[config.mk]
export PLATFORM = ihp-sg13g2
export DESIGN_NAME = hsi_fifo_level
export DESIGN_NICKNAME = d
export VERILOG_FILES = /design/src/rtl/hsi_mse_pkg.sv /design/src/rtl/fifo_ram.sv /design/src/rtl/hsi_fifo_level.sv
export SDC_FILE = /design/constraint.sdc
export NUM_CORES = 1
export LEC_CHECK = 0
export BUFFER_PORTS_ARGS = -buffer_cell sg13g2_buf_2
export CAP_MARGIN = 30
export CORE_UTILIZATION = 46
export CTS_CLUSTER_SIZE = 5
export DETAILED_ROUTE_END_ITERATION = 6
export PLACE_DENSITY = 0.75
export SLEW_MARGIN = 10
export SYNTH_ARGS = -nofsm -noshare
export SYNTH_HDL_FRONTEND = slang
export SYNTH_SLANG_ARGS = --single-unit
[constraint.sdc]
create_clock -name clk -period 1.4 [get_ports clk]
set_input_delay 0.28 -clock clk [delete_from_list [all_inputs] [get_ports clk]]
set_output_delay 0.28 -clock clk [all_outputs]
set_load 0.01 [all_outputs]
[src/rtl/hsi_mse_pkg.sv]
// Shared constants for the MSE datapath buffers.
package hsi_mse_pkg;
  localparam int HSI_FIFO_DEPTH_DEFAULT = 16;
  localparam int HSI_FIFO_AF_MARGIN     = 2;
  localparam int HSI_FIFO_AE_DEFAULT    = 2;
endpackage

[src/rtl/fifo_ram.sv]
// FIFO storage: one synchronous write port, one asynchronous read port, no reset.
module fifo_ram #(
  parameter int DATA_WIDTH = 16,
  parameter int DEPTH      = 16,
  parameter int ADDR_WIDTH = $clog2(DEPTH)
) (
  input  logic                  clk,
  input  logic                  we,
  input  logic [ADDR_WIDTH-1:0] waddr,
  input  logic [DATA_WIDTH-1:0] wdata,
  input  logic [ADDR_WIDTH-1:0] raddr,
  output logic [DATA_WIDTH-1:0] rdata
);
  logic [DATA_WIDTH-1:0] mem [DEPTH];

  always_ff @(posedge clk) begin
    if (we) mem[waddr] <= wdata;
  end

  assign rdata = mem[raddr];
endmodule

[src/rtl/hsi_fifo_level.sv]
// Synchronous FIFO with fill level, almost-full/empty thresholds and sticky overflow/underflow.
// Define HSI_FIFO_FWFT_EN for first-word-fall-through output; default is registered read.
module hsi_fifo_level
  import hsi_mse_pkg::*;
#(
  parameter int DATA_WIDTH             = 16,
  parameter int FIFO_DEPTH             = HSI_FIFO_DEPTH_DEFAULT,
  parameter int ALMOST_FULL_THRESHOLD  = FIFO_DEPTH - HSI_FIFO_AF_MARGIN,
  parameter int ALMOST_EMPTY_THRESHOLD = HSI_FIFO_AE_DEFAULT
) (
  input  logic                          clk,
  input  logic                          rst_n,
  input  logic                          clear,
  input  logic                          wr_en,
  input  logic [DATA_WIDTH-1:0]         data_in,
  input  logic                          rd_en,
  output logic [DATA_WIDTH-1:0]         data_out,
  output logic                          full,
  output logic                          almost_full,
  output logic                          empty,
  output logic                          almost_empty,
  output logic [$clog2(FIFO_DEPTH):0]   level,
  output logic                          overflow,
  output logic                          underflow
);
  localparam int ADDR_WIDTH  = $clog2(FIFO_DEPTH);
  localparam int LEVEL_WIDTH = ADDR_WIDTH + 1;
  localparam logic [LEVEL_WIDTH-1:0] LVL_FULL = LEVEL_WIDTH'(FIFO_DEPTH);
  localparam logic [LEVEL_WIDTH-1:0] LVL_AF   = LEVEL_WIDTH'(ALMOST_FULL_THRESHOLD);
  localparam logic [LEVEL_WIDTH-1:0] LVL_AE   = LEVEL_WIDTH'(ALMOST_EMPTY_THRESHOLD);

  if (FIFO_DEPTH < 4 || (FIFO_DEPTH & (FIFO_DEPTH - 1)) != 0) begin : g_bad_depth
    $error("hsi_fifo_level: FIFO_DEPTH must be a power of two >= 4");
  end
  if (!(ALMOST_EMPTY_THRESHOLD < ALMOST_FULL_THRESHOLD &&
        ALMOST_FULL_THRESHOLD <= FIFO_DEPTH)) begin : g_bad_thr
    $error("hsi_fifo_level: need AE < AF <= FIFO_DEPTH");
  end

  logic [ADDR_WIDTH-1:0]  wr_ptr_q, wr_ptr_d, rd_ptr_q, rd_ptr_d;
  logic [LEVEL_WIDTH-1:0] level_q, level_d;
  logic                   overflow_q, overflow_d, underflow_q, underflow_d;
  logic                   wr_ok, rd_ok;
  logic [DATA_WIDTH-1:0]  ram_rdata;

  assign full         = (level_q == LVL_FULL);
  assign empty        = (level_q == '0);
  assign almost_full  = (level_q >= LVL_AF);
  assign almost_empty = (level_q <= LVL_AE);
  assign level        = level_q;
  assign overflow     = overflow_q;
  assign underflow    = underflow_q;

  always_comb begin
    rd_ok       = rd_en & ~empty;
    // A read in the same cycle frees the slot, so a write on full still lands.
    wr_ok       = wr_en & (~full | rd_en);
    wr_ptr_d    = wr_ptr_q;
    rd_ptr_d    = rd_ptr_q;
    level_d     = level_q;
    overflow_d  = overflow_q;
    underflow_d = underflow_q;
    if (clear) begin
      wr_ptr_d    = '0;
      rd_ptr_d    = '0;
      level_d     = '0;
      overflow_d  = 1'b0;
      underflow_d = 1'b0;
    end else begin
      if (wr_ok) wr_ptr_d = wr_ptr_q + 1'b1;
      if (rd_ok) rd_ptr_d = rd_ptr_q + 1'b1;
      level_d     = level_q + LEVEL_WIDTH'(wr_ok) - LEVEL_WIDTH'(rd_ok);
      overflow_d  = overflow_q | (wr_en & ~wr_ok);
      underflow_d = underflow_q | (rd_en & ~rd_ok);
    end
  end

  always_ff @(posedge clk or negedge rst_n) begin
    if (!rst_n) begin
      wr_ptr_q    <= '0;
      rd_ptr_q    <= '0;
      level_q     <= '0;
      overflow_q  <= 1'b0;
      underflow_q <= 1'b0;
    end else begin
      wr_ptr_q    <= wr_ptr_d;
      rd_ptr_q    <= rd_ptr_d;
      level_q     <= level_d;
      overflow_q  <= overflow_d;
      underflow_q <= underflow_d;
    end
  end

  fifo_ram #(
    .DATA_WIDTH (DATA_WIDTH),
    .DEPTH      (FIFO_DEPTH),
    .ADDR_WIDTH (ADDR_WIDTH)
  ) u_ram (
    .clk   (clk),
    .we    (wr_ok & ~clear),
    .waddr (wr_ptr_q),
    .wdata (data_in),
    .raddr (rd_ptr_q),
    .rdata (ram_rdata)
  );

`ifdef HSI_FIFO_FWFT_EN
  assign data_out = empty ? '0 : ram_rdata;
`else
  logic [DATA_WIDTH-1:0] data_out_q, data_out_d;

  always_comb begin
    data_out_d = data_out_q;
    if (clear)      data_out_d = '0;
    else if (rd_ok) data_out_d = ram_rdata;
  end

  always_ff @(posedge clk or negedge rst_n) begin
    if (!rst_n) data_out_q <= '0;
    else        data_out_q <= data_out_d;
  end

  assign data_out = data_out_q;
`endif
endmodule

* Yosys cells after proc, flatten, opt, wreduce, memory -nomap -nowiden
Memories as Yosys holds them, arrays and structs flattened.
Index checks and enable logic that the tools add are counted.
W data, S select, Z words.
** Cells by class
- $lt $le $gt $ge :: 2
- Mux-type cells :: 11
- Reduce and logical (&&, ||, !) cells :: 3
- Equal/unequal tests :: 1
- $add $sub $neg :: 4
- Bitwise logic cells :: 13
** Operators with widths (count)
- $mux W16 :: 2
- $mux W4 :: 4
- $add A4 B1 Y4 const B :: 2
- $add A5 B1 Y5 :: 1
- $and A1 B1 Y1 :: 5
- $eq A5 B5 Y1 const B :: 1
- $ge A5 B4 Y1 const B :: 1
- $le A5 B2 Y1 const B :: 1
- $logic_not A5 Y1 :: 1
- $mux W5 :: 1
- $not A1 Y1 :: 5
- $sub A5 B1 Y5 :: 1
- $mux W1 :: 4
- $reduce_bool A2 Y1 :: 2
- $or A1 B1 Y1 :: 3
** Storage, ports and cells
- Memory bits (writable) :: 256
- Memories kept :: 1
- Register bits :: 31
** Memory list
- u_ram.mem :: words 16, bits a word 16, rd ports 1, clocked after memory_dff 0, write ports 1, line fifo_ram.sv:14 : logic [DATA_WIDTH-1:0] mem [DEPTH];

* Depth between registers and ports, before layout
Gate-level depths: netlist (run 1).
- Word-level depth :: 8
- Gate-level depth with buffers :: 8
- Mapped depth without buffers :: 4

* By module
Synthesis (run 1) repeated with hierarchy kept, for this count alone.
** Unflattened totals
- Cell total of the unflattened synthesis :: 913
- Area, all modules :: 24701.8 µm²
** By module, submodules not included
- fifo_ram :: cells an instance 740, area an instance 21757.1 µm², instances 1
- hsi_fifo_level :: cells an instance 173, area an instance 2944.8 µm², instances 1

* Worst setup path before layout (run 1)
No wires, ideal clock.
- Path type :: register to register
- Start :: register level_q[3], in the netlist level[3]
- End :: register data_out_q[5], in the netlist data_out[5]
- Library setup time :: 126 ps
- Arrival :: 1043 ps
- Setup slack :: 231 ps
- Path buffers :: 4
- Data required time :: 1274 ps
- Stages on the path, launching flop included :: 9
- Cell sequence :: dfrbpq_1 buf_8 or4_2 buf_4 o21ai_1 buf_8 buf_16 nand2_1 a21oi_2
** Between the ends
- Longest elaborated chain between the ends :: 4
** RTL lines
- start: declaration :: line hsi_fifo_level.sv:41 : logic [LEVEL_WIDTH-1:0] level_q, level_d;
- start signal: assignment :: line hsi_fifo_level.sv:88 : level_q <= level_d;
- $logic_not A5 Y1 :: line hsi_fifo_level.sv:47 : assign empty = (level_q == '0);
- $not A1 Y1 :: line hsi_fifo_level.sv:55 : rd_ok = rd_en & ~empty;
- $and A1 B1 Y1 :: line hsi_fifo_level.sv:55
- $reduce_bool A2 Y1 (no line)
- end signal: assignment :: line hsi_fifo_level.sv:120 : else data_out_q <= data_out_d;
- end: declaration :: line hsi_fifo_level.sv:110 : logic [DATA_WIDTH-1:0] data_out_q, data_out_d;
No other way between the ends.
A chain may end at the register's enable or synchronous reset.

* Worst setup path after layout (run 1)
- Start :: register rd_ptr_q[3]
- End :: register data_out_q[6], in the netlist data_out[6]
** Between the ends
- Longest elaborated chain between the ends :: 3
** RTL lines
- start: declaration :: line hsi_fifo_level.sv:40 : logic [ADDR_WIDTH-1:0] wr_ptr_q, wr_ptr_d, rd_ptr_q, rd_ptr_d;
- start signal: assignment :: line hsi_fifo_level.sv:87 : rd_ptr_q <= rd_ptr_d;
- $mem_v2 Z16 W16
- $mux W16 :: line hsi_fifo_level.sv:115 : else if (rd_ok) data_out_d = ram_rdata;
- $mux W16 :: line hsi_fifo_level.sv:114 : if (clear) data_out_d = '0;
No other way between the ends. The select of a mux whose other input is x is not followed.

==> metrics.yaml, run 1 <==
syn2layout_area_growth_pct: 22.3
fin_skew_ps: 11.2
netSwitchingPower_mw: 4.35
rsz0062_at_grt: "yes"
drive_above_1_share_pct: 17.1
die_height_um: 269
vias: 7939
drt_pass1_iterations: 4
switching_share_pct: 16.8
status: "complete, but fails checks"
synth.distinct_cells: 37
clockPowerShare_pct: 44.5
final_net_count: 1329
drv_slew: 0
post-dp-hpwl_um: 31000
cp_num_buf_inv: 2
synthTopCellsByCount: "dfrbpq_1, mux2_1, mux4_1"
cp_top_family: "multiplexers"
cp-end-kind: "register"
ant_nets: 0
setup_viol: 0
cp_max_fo: 8
avgSynthCellArea_um2: 28.1
die_w_um: 269
cts_tree: "done"
taps: 0
violations: "max-fanout violations"
synthCells: 893
grt_remaining_overflow: 0
rows: 61
numCtsBuffers: 75
fin_cells: 1313
max_stage_delay_ps: 310
synth_top_area_share_pct: 55.9
viasPerCell: 6.05
slowest_stage: "mux4_1"
drv_fanout: 1
clock_path_buffers: 3
wl_per_cell_um: 33.3
leakage_nw: 1720
grt_pass1_vias: 8793
cpMostUsedCell: "mux4_1"
synth_area_leaders: "dfrbpq_1, mux2_1, mux4_1, buf_8, buf_16"
cap_violations: 0
io_buffer_count: 47
grt_max_degree: 17
antenna_cells: 0
cts_num_sinks: 287
route.metal3.wl_um: 19800
hold_viol: 0
hold_class: "input pin to register"
drc: 0
crit_type: "register to register"
pwr-share-comb_pct: 7.9
postCtsHoldBufs: 0
p_int_mw: 21.6
power_frac_seq_pct: 47.6
synthMostInstantiatedCell: "dfrbpq_1"
fin_crit_ps: 1370
cp.required_ps: 1670
ys_warn_count: 1
die_area_um2: 72200
syn_area_um2: 25100
synth_top_area_cell: "dfrbpq_1"
globalplace.congestion: 0.453
finalCritPeriodShare_pct: 97.8
grt_pass1_wl_um: 67100
clock_latency_ps: 390
start_util_pct: 46.7
metal4WireLength_um: 647
synth.ff_latch_count: 287
seq_area_frac_synth_pct: 55.9
clkTransAtPathRegs_ps: 20
drt_iter0_drc: 421
worstPathCellList: "buf_8 -> buf_1 -> mux4_1 -> mux4_1 -> nand2_1 -> a21oi_2"
core_area_um2: 53800
ios: 48
power.density_nw_per_um2: 844
synth_flop_cell: "dfrbpq_1"
dp_cells: 1227
arrival_ps: 1630
fmax_mhz: 730
drt-total-wl_um: 43800
startpoint_type: "register"
worstMarginPinSlew_ps: 309
h-tree-depth: 4
slew_headroom_pct: 87.7
fin_tns_setup_ps: 0
track_usage_pct: 8.05
metal2_length_um: 23300
ir_drop_v: 0.0109
antenna_found_initial: 0
root_buffer: "buf_8"
[placed cells by master (no fill, tap or decap), types with 7 or more instances in the layout]
master,instances
dfrbpq_1,285
tiehi,256
mux2_1,254
buf_2,87
buf_16,82
mux4_1,80
buf_1,79
nand2_1,42
a21oi_1,20
buf_8,13
nor2_1,12
o21ai_1,11
a21oi_2,10
buf_4,9
inv_1,8
nand3_1,7
[area by class of cell]
type / instances / area [µm²]
tie: 256 / 1860
timing repair buffer: 188 / 1840
fill: 2497 / 23100
clock buffer: 82 / 3680
inverter: 8 / 43.5
sequential: 287 / 14100
multi-input combinational: 492 / 9240
[worst register-to-register path, stage delays in order (launching register included)]
cell and delay (ps):
dfrbpq_1 240, buf_8 130, buf_1 220, mux4_1 310, mux4_1 230, nand2_1 60
a21oi_2 50
[path summary, 6_finish.rpt]
kind / startpoint / slack, ps / endpoint / cells after the start
worst max-delay path: rd_ptr_q[3] / 30 / data_out[6] / 6
worst min-delay path: data_in[12] / 110 / u_ram.mem[8][12] / 2
worst max register to register: rd_ptr_q[3] / 30 / data_out[6] / 6
worst min register to register: underflow / 290 / underflow / 2
max in group asynchronous: rst_n / 990 / data_out[10] / 2
min in group asynchronous: rst_n / 120 / level[4] / 1
[logic make-up after synthesis]
family                    synth area share, %
AOI/OAI and AO/OA                        1.71
xor gates and xnor gates                0.231
buffers and inverters                    7.31
DFF                                      55.9
muxes                                    30.9
other                                  0.0289
and+or+nand+nor                          3.82
[per-layer routing]
layer | part of all wire [%] | track usage, % | vias up
Metal5 | 0 | 0 | -
Metal4 | 1.5 | 0.0892 | 0
Metal3 | 45 | 13.2 | 105
Metal2 | 53 | 19.5 | 3695
Metal1 | - | - | 4139
[sequential cells by signal, indices dropped and copies added, names as in the netlist]
register,flops
overflow,1
rd_ptr_q,4
u_ram.mem,256
wr_ptr_q,4
underflow,1
level,5
data_out,16
[power by group through the flow]
stage	clock [mW]	combinational [mW]	sequential, mW
floorplan	0	1.60	12.3
global placement	0	1.95	12.4
detailed placement	0	1.99	12.4
CTS	11.6	2.02	12.3
global route	11.9	2.23	12.4
finish	11.5	2.05	12.3
[metrics by stage]
stage | cell area [µm²] | setup WS, ps | utilization (%) | total power, mW | hold slack [ps]
floorplan | 27000 | 231 | - | 13.9 | 287
global placement | 27000 | 38.6 | 50.1 | 14.3 | 280
detailed placement | 27000 | 45.2 | 50.1 | 14.4 | 283
CTS | 30600 | 3.75 | 57.0 | 25.9 | 80.1
global route | 30700 | -19.8 | 57.1 | 26.5 | 72.2
finish | 30700 | 30.9 | 57.1 | 25.9 | 113
[what timing repair did]
action / 4_1_cts / 5_1_grt
resized for setup: 2 / 14
pin swaps: 1 / 2
setup buffers: 1 / 3
setup endpoints to repair: 2 / 39
gates cloned: 0 / 0
(Power assumes the default switching activity.)
==> inputs of run 2 (changes only) <==
Settings changed: ABC_AREA set to 1, CORE_ASPECT_RATIO set to 1.25, PLACE_DENSITY 0.75 to 0.7.
==> run 2 against run 1 <==
Against the previous run:
- the run ends with max-fanout violations, negative setup slack unresolved
- critical path depth rose by 6
- final cell count rose by 60%
- synthesized cell count rose by 74%
- synthesized area fell by 0.89%
- hold slack got worse by 20 ps
- count of clock-buffer cells in the layout did not move
- via count rose by 55%
- register-to-register slack got worse by 40 ps
- power rose by 7.5%
- setup slack got worse by 43 ps
- routed wire length rose by 27%
- non-clock buffer count rose by 140
- largest cell class unchanged
- highest routed layer is now Metal5
==> metrics.yaml, run 2 <==
ant_nets: 0
largest_register_ffs: 256
wl_per_cell_um: 26.5
setup_viol: 1
synth_area_leaders: "dfrbpq_1, o21ai_1, nand2_1, a21oi_1, nand3_1"
power.density_nw_per_um2: 830
slew_headroom_pct: 88.1
clockPowerShare_pct: 41.4
ios: 48
ir_drop_v: 0.0222
fin_util_pct: 62.9
netSwitchingPower_mw: 5.58
syn_area_um2: 24900
switching_share_pct: 20.0
avgSynthCellArea_um2: 16.0
core_area_um2: 53400
worstPathCellList: "nor2_2 -> nand4_1 -> and2_2 -> inv_2 -> nor2_2 -> inv_4 -> nor3_2 -> buf_8 -> nand2_2 -> buf_8 -> buf_8 -> o21ai_1"
cpMostUsedCell: "buf_8"
synth.ff_latch_count: 287
antenna_found_initial: 0
hold_class: "input pin to register"
drt_pass1_iterations: 5
die_w_um: 243
layout_commonest_cell: "o21ai_1"
fmax_mhz: 708
finalCritPeriodShare_pct: 101
hold_viol: 0
leakage_nw: 1500
cp_max_fo: 6
vias: 12310
cp.required_ps: 1650
rsz0062_at_grt: "yes"
clkTransAtPathRegs_ps: 20
grt_pass1_vias: 12234
cap_violations: 0
rows: 68
taps: 0
slowest_stage: "dfrbpq_1"
fin_tns_setup_ps: -12.3
layout_common_cells: "o21ai_1, dfrbpq_1, nand2_1"
total_power_mw: 27.9
synth.distinct_cells: 31
status: "complete, but fails checks"
crit_type: "register to register"
seq_area_frac_synth_pct: 56.5
arrival_ps: 1660
die_height_um: 295
die_area_um2: 71800
synth_flop_cell: "dfrbpq_1"
grt_remaining_overflow: 0
synthCells: 1558
synthMostInstantiatedCell: "o21ai_1"
antenna_cells: 0
violations: "max-fanout violations, negative setup slack"
viasPerCell: 5.86
numCtsBuffers: 75
drt-total-wl_um: 55700
drv_fanout: 1
fin_cells: 2102
layout_setup_ws_ps: -12.3
post-dp-hpwl_um: 40700
drive_above_1_share_pct: 16.1
syn2layout_area_growth_pct: 35.0
globalplace.congestion: 0.482
grt_pass1_wl_um: 84700
io_buffer_count: 47
drv_slew: 0
drc: 0
cts_num_sinks: 287
fin_skew_ps: 4.88
h-tree-depth: 4
cts_tree: "done"
dpl_cell_area_um2: 29200
drt_iter0_drc: 785
track_usage_pct: 10.3
synth_top_area_share_pct: 56.5
clock_latency_ps: 400
pwr-share-comb_pct: 12.1
ys_warn_count: 1
top_register: "u_ram.mem"
synth_top_area_cell: "dfrbpq_1"
startpoint_type: "register"
synthTopCellsByCount: "o21ai_1, nand2_1, dfrbpq_1"
fill_cells: 2628
holdWs_ps: 93.1
preCtsSetupSlack_ps: -65.0
final_net_count: 2118
max_stage_delay_ps: 180
worstMarginPinSlew_ps: 300
root_buffer: "buf_8"
finalInstanceArea_um2: 33600
grt_max_degree: 17
dp_cells: 2004
cp-end-kind: "register"
power_frac_seq_pct: 46.4
p_int_mw: 22.3
clock_path_buffers: 3
start_util_pct: 46.6
fin_crit_ps: 1410
[run 2: area by class of cell]
| cell class | instances | area [µm²] | share of cell area (%) |
|---|---|---|---|
| timing repair buffer | 328 | 4250 | 12.6 |
| sequential | 287 | 14100 | 41.8 |
| multi-input combinational | 1033 | 9120 | 27.1 |
| tie | 256 | 1860 | 5.53 |
| clock buffer | 82 | 3680 | 10.9 |
| inverter | 116 | 642 | 1.91 |
[run 2: power by group through the flow]
| stage | combinational [mW] | clock, mW | sequential, mW |
|---|---|---|---|
| after floorplan | 2.00 | 0 | 12.9 |
| final | 3.39 | 11.6 | 12.9 |
| after CTS | 3.25 | 11.6 | 12.9 |
| after global routing | 3.76 | 11.9 | 13.0 |
| after global placement | 3.13 | 0 | 13.0 |
| after detailed placement | 3.22 | 0 | 13.0 |
[run 2: timing repair]
item,CTS,global route
pin swaps,0,12
cloned,0,0
setup buffers,0,16
hold buffers,0,0
setup endpoints to repair,3,173
resized for setup,2,95
endpoints found under the hold margin,0,0
[run 2: kinds of logic (layout without fill, tap and decap cells)]
group	count (synthesis)	in the layout	share of synthesized area, %
xor gates and xnor gates	4	4	0.233
DFF	287	287	56.5
muxes	6	6	0.437
AOI/OAI and AO/OA	502	502	18.6
other	1	256	0.0291
and+or+nand+nor	521	521	17.0
buffers and inverters	237	526	7.25
[run 2: metal layers]
metal	share of wire (%)	routed length, µm	GRT usage (%)	vias to the layer above
Metal4	6.0	3350	0.917	2
Metal1	-	-	-	6241
Metal5	0.065	36	0	-
Metal2	52	29200	25.7	5669
Metal3	42	23200	15.6	398
[run 2: path summary, 6_finish.rpt]
path	start	cells past startpoint	end	slack, ps
min in group asynchronous	rst_n	1	underflow	120
max reg2reg	level[2]	12	u_ram.mem[6][5]	-10
min reg2reg	u_ram.mem[13][4]	2	u_ram.mem[13][4]	280
min	data_in[10]	3	u_ram.mem[2][10]	90
max in group asynchronous	rst_n	3	data_out[14]	820
max	level[2]	12	u_ram.mem[6][5]	-10
[run 2: worst max-delay path, delay by kind of cell, from the launching register on]
| kind | cells | cell delay [ps] |
|---|---|---|
| and+or+nand+nor | 6 | 540 |
| buffers and inverters | 5 | 420 |
| DFF | 1 | 180 |
| AOI/OAI and AO/OA | 1 | 120 |
==> inputs of run 3 (changes only) <==
Settings changed: CELL_PAD_IN_SITES_DETAIL_PLACEMENT set to 0, CELL_PAD_IN_SITES_GLOBAL_PLACEMENT set to 1, PLACE_DENSITY 0.7 to 0.83.
==> run 3 against run 2 <==
Against the previous run:
- the run ends with max-fanout violations unresolved
- fmax is 4.3% higher
- die area stayed put
- clock skew is 0.52 ps higher
==> metrics.yaml, run 3 (same netlist as run 2, synthesis figures left out) <==
status: "complete, but fails checks"
violations: "max-fanout violations"
cts_tree: "done"
fin_cells: 2113
grt_pass1_vias: 12001
track_usage_pct: 10.2
cpMostUsedCell: "nor2_2"
drc: 0
route.metal3.wl_um: 23700
startpoint_type: "register"
finalCritPeriodShare_pct: 96.7
ios: 48
io_buffer_count: 47
leakage_nw: 1500
fin_util_pct: 62.8
wl_per_cell_um: 26.2
ir_drop_v: 0.0759
worstPathCellList: "nor2_2 -> nand4_1 -> and2_1 -> inv_2 -> nor2_2 -> inv_4 -> nor3_2 -> buf_1 -> nand2_2 -> buf_4 -> buf_8 -> o21ai_1"
fin_tns_setup_ps: 0
crit_start: "level[3]"
cp_top_family: "simple AND/OR/NAND/NOR gates"
antenna_found_initial: 0
cap_violations: 0
setup_viol: 0
hold_viol: 0
layout_common_cells: "o21ai_1, nand2_1, dfrbpq_1"
start_util_pct: 46.6
cp.required_ps: 1660
cp_num_buf_inv: 5
clock_path_buffers: 3
arrival_ps: 1610
grt_pass1_wl_um: 83800
h-tree-depth: 4
crit_type: "register to register"
layout_commonest_cell: "o21ai_1"
fin_crit_ps: 1350
reg2reg_to: "u_ram.mem[5][11]"
antenna_cells: 0
slew_headroom_pct: 88.6
core_area_um2: 53400
reg2reg_slack_ps: 50
fin_skew_ps: 5.40
drt_pass1_iterations: 4
drt_iter0_drc: 619
vias: 12132
final_net_count: 2129
post-dp-hpwl_um: 41100
die_area_um2: 71800
globalplace.congestion: 0.462
clkTransAtPathRegs_ps: 20
drive_above_1_share_pct: 15.8
cts_num_sinks: 287
syn2layout_area_growth_pct: 34.6
max_stage_delay_ps: 180
metal4WireLength_um: 2290
drv_fanout: 1
holdWs_ps: 82.3
worstRegToRegCells: 12
largest_register_ffs: 256
taps: 0
hold_class: "input pin to register"
numCtsBuffers: 75
rows: 68
power.density_nw_per_um2: 832
grt_remaining_overflow: 0
ant_nets: 0
clock_latency_ps: 390
r2r-start: "level[3]"
fmax_mhz: 738
slowest_stage: "dfrbpq_2"
cp_max_fo: 8
grt_max_degree: 17
fill_cells: 2656
hold_start: "clear"
die_height_um: 295
hold_path_end: "rd_ptr_q[2]"
finalInstanceArea_um2: 33500
worstMarginPinSlew_ps: 285
dp_cells: 2016
metal2_length_um: 29500
rsz0062_at_grt: "yes"
top_register: "u_ram.mem"
hold_path_depth: 2
die_w_um: 243
viasPerCell: 5.74
drv_slew: 0
cp-end-kind: "register"
postCtsHoldBufs: 0
dpl_cell_area_um2: 29400
drt-total-wl_um: 55400
root_buffer: "buf_8"
## run 3: metrics by stage
| step | power [mW] | setup slack [ps] |
|---|---|---|
| detailed placement | 16.2 | -76.2 |
| global placement | 16.2 | -58.6 |
| global route | 28.7 | -52.8 |
| finish | 27.9 | 45.5 |
| CTS | 27.8 | 2.75 |
| floorplan | 14.9 | 120 |
## run 3: power breakdown
part / switching [mW] / internal, mW
clock: 3.17 / 8.37
sequential: 0.376 / 12.6
combinational: 1.96 / 1.45
## run 3: cell type report
cell class	instances	area, µm²	share of cell area (%)
inverter	116	644	1.92
timing repair buffer	339	4220	12.6
clock buffer	82	3680	11.0
sequential	287	14100	42.0
tie	256	1860	5.54
multi-input combinational	1033	9060	27.0
## run 3: timing repair
action,in CTS,in global routing
setup endpoints to repair,2,92
hold endpoints to repair,0,0
setup buffers,0,15
gates resized for setup,2,46
pin swaps,0,17
## run 3: how the worst max path moves through the flow
stage,endpoint,slack (ps),cells after the start
final,u_ram.mem[5][11],50,12
after detailed placement,u_ram.mem[6][12],-80,12
after floorplan,level[4],120,12
after CTS,data_out[7],3,10
after global routing,level[4],-50,11
after global placement,u_ram.mem[10][0],-60,12
## run 3: worst register-to-register path, stage delays in order (launching register included)
cell	delay [ps]
dfrbpq_2	180
nor2_2	50
nand4_1	60
and2_1	110
inv_2	40
nor2_2	90
inv_4	50
nor3_2	150
buf_1	110
nand2_2	60
buf_4	120
buf_8	90
o21ai_1	90
## run 3: metal layers
metal	GRT usage (%)	vias up	part of all wire, %
Metal1	-	6278	-
Metal2	25.3	5564	53
Metal3	15.9	290	43
Metal4	0.607	0	4.1
Metal5	0	-	0
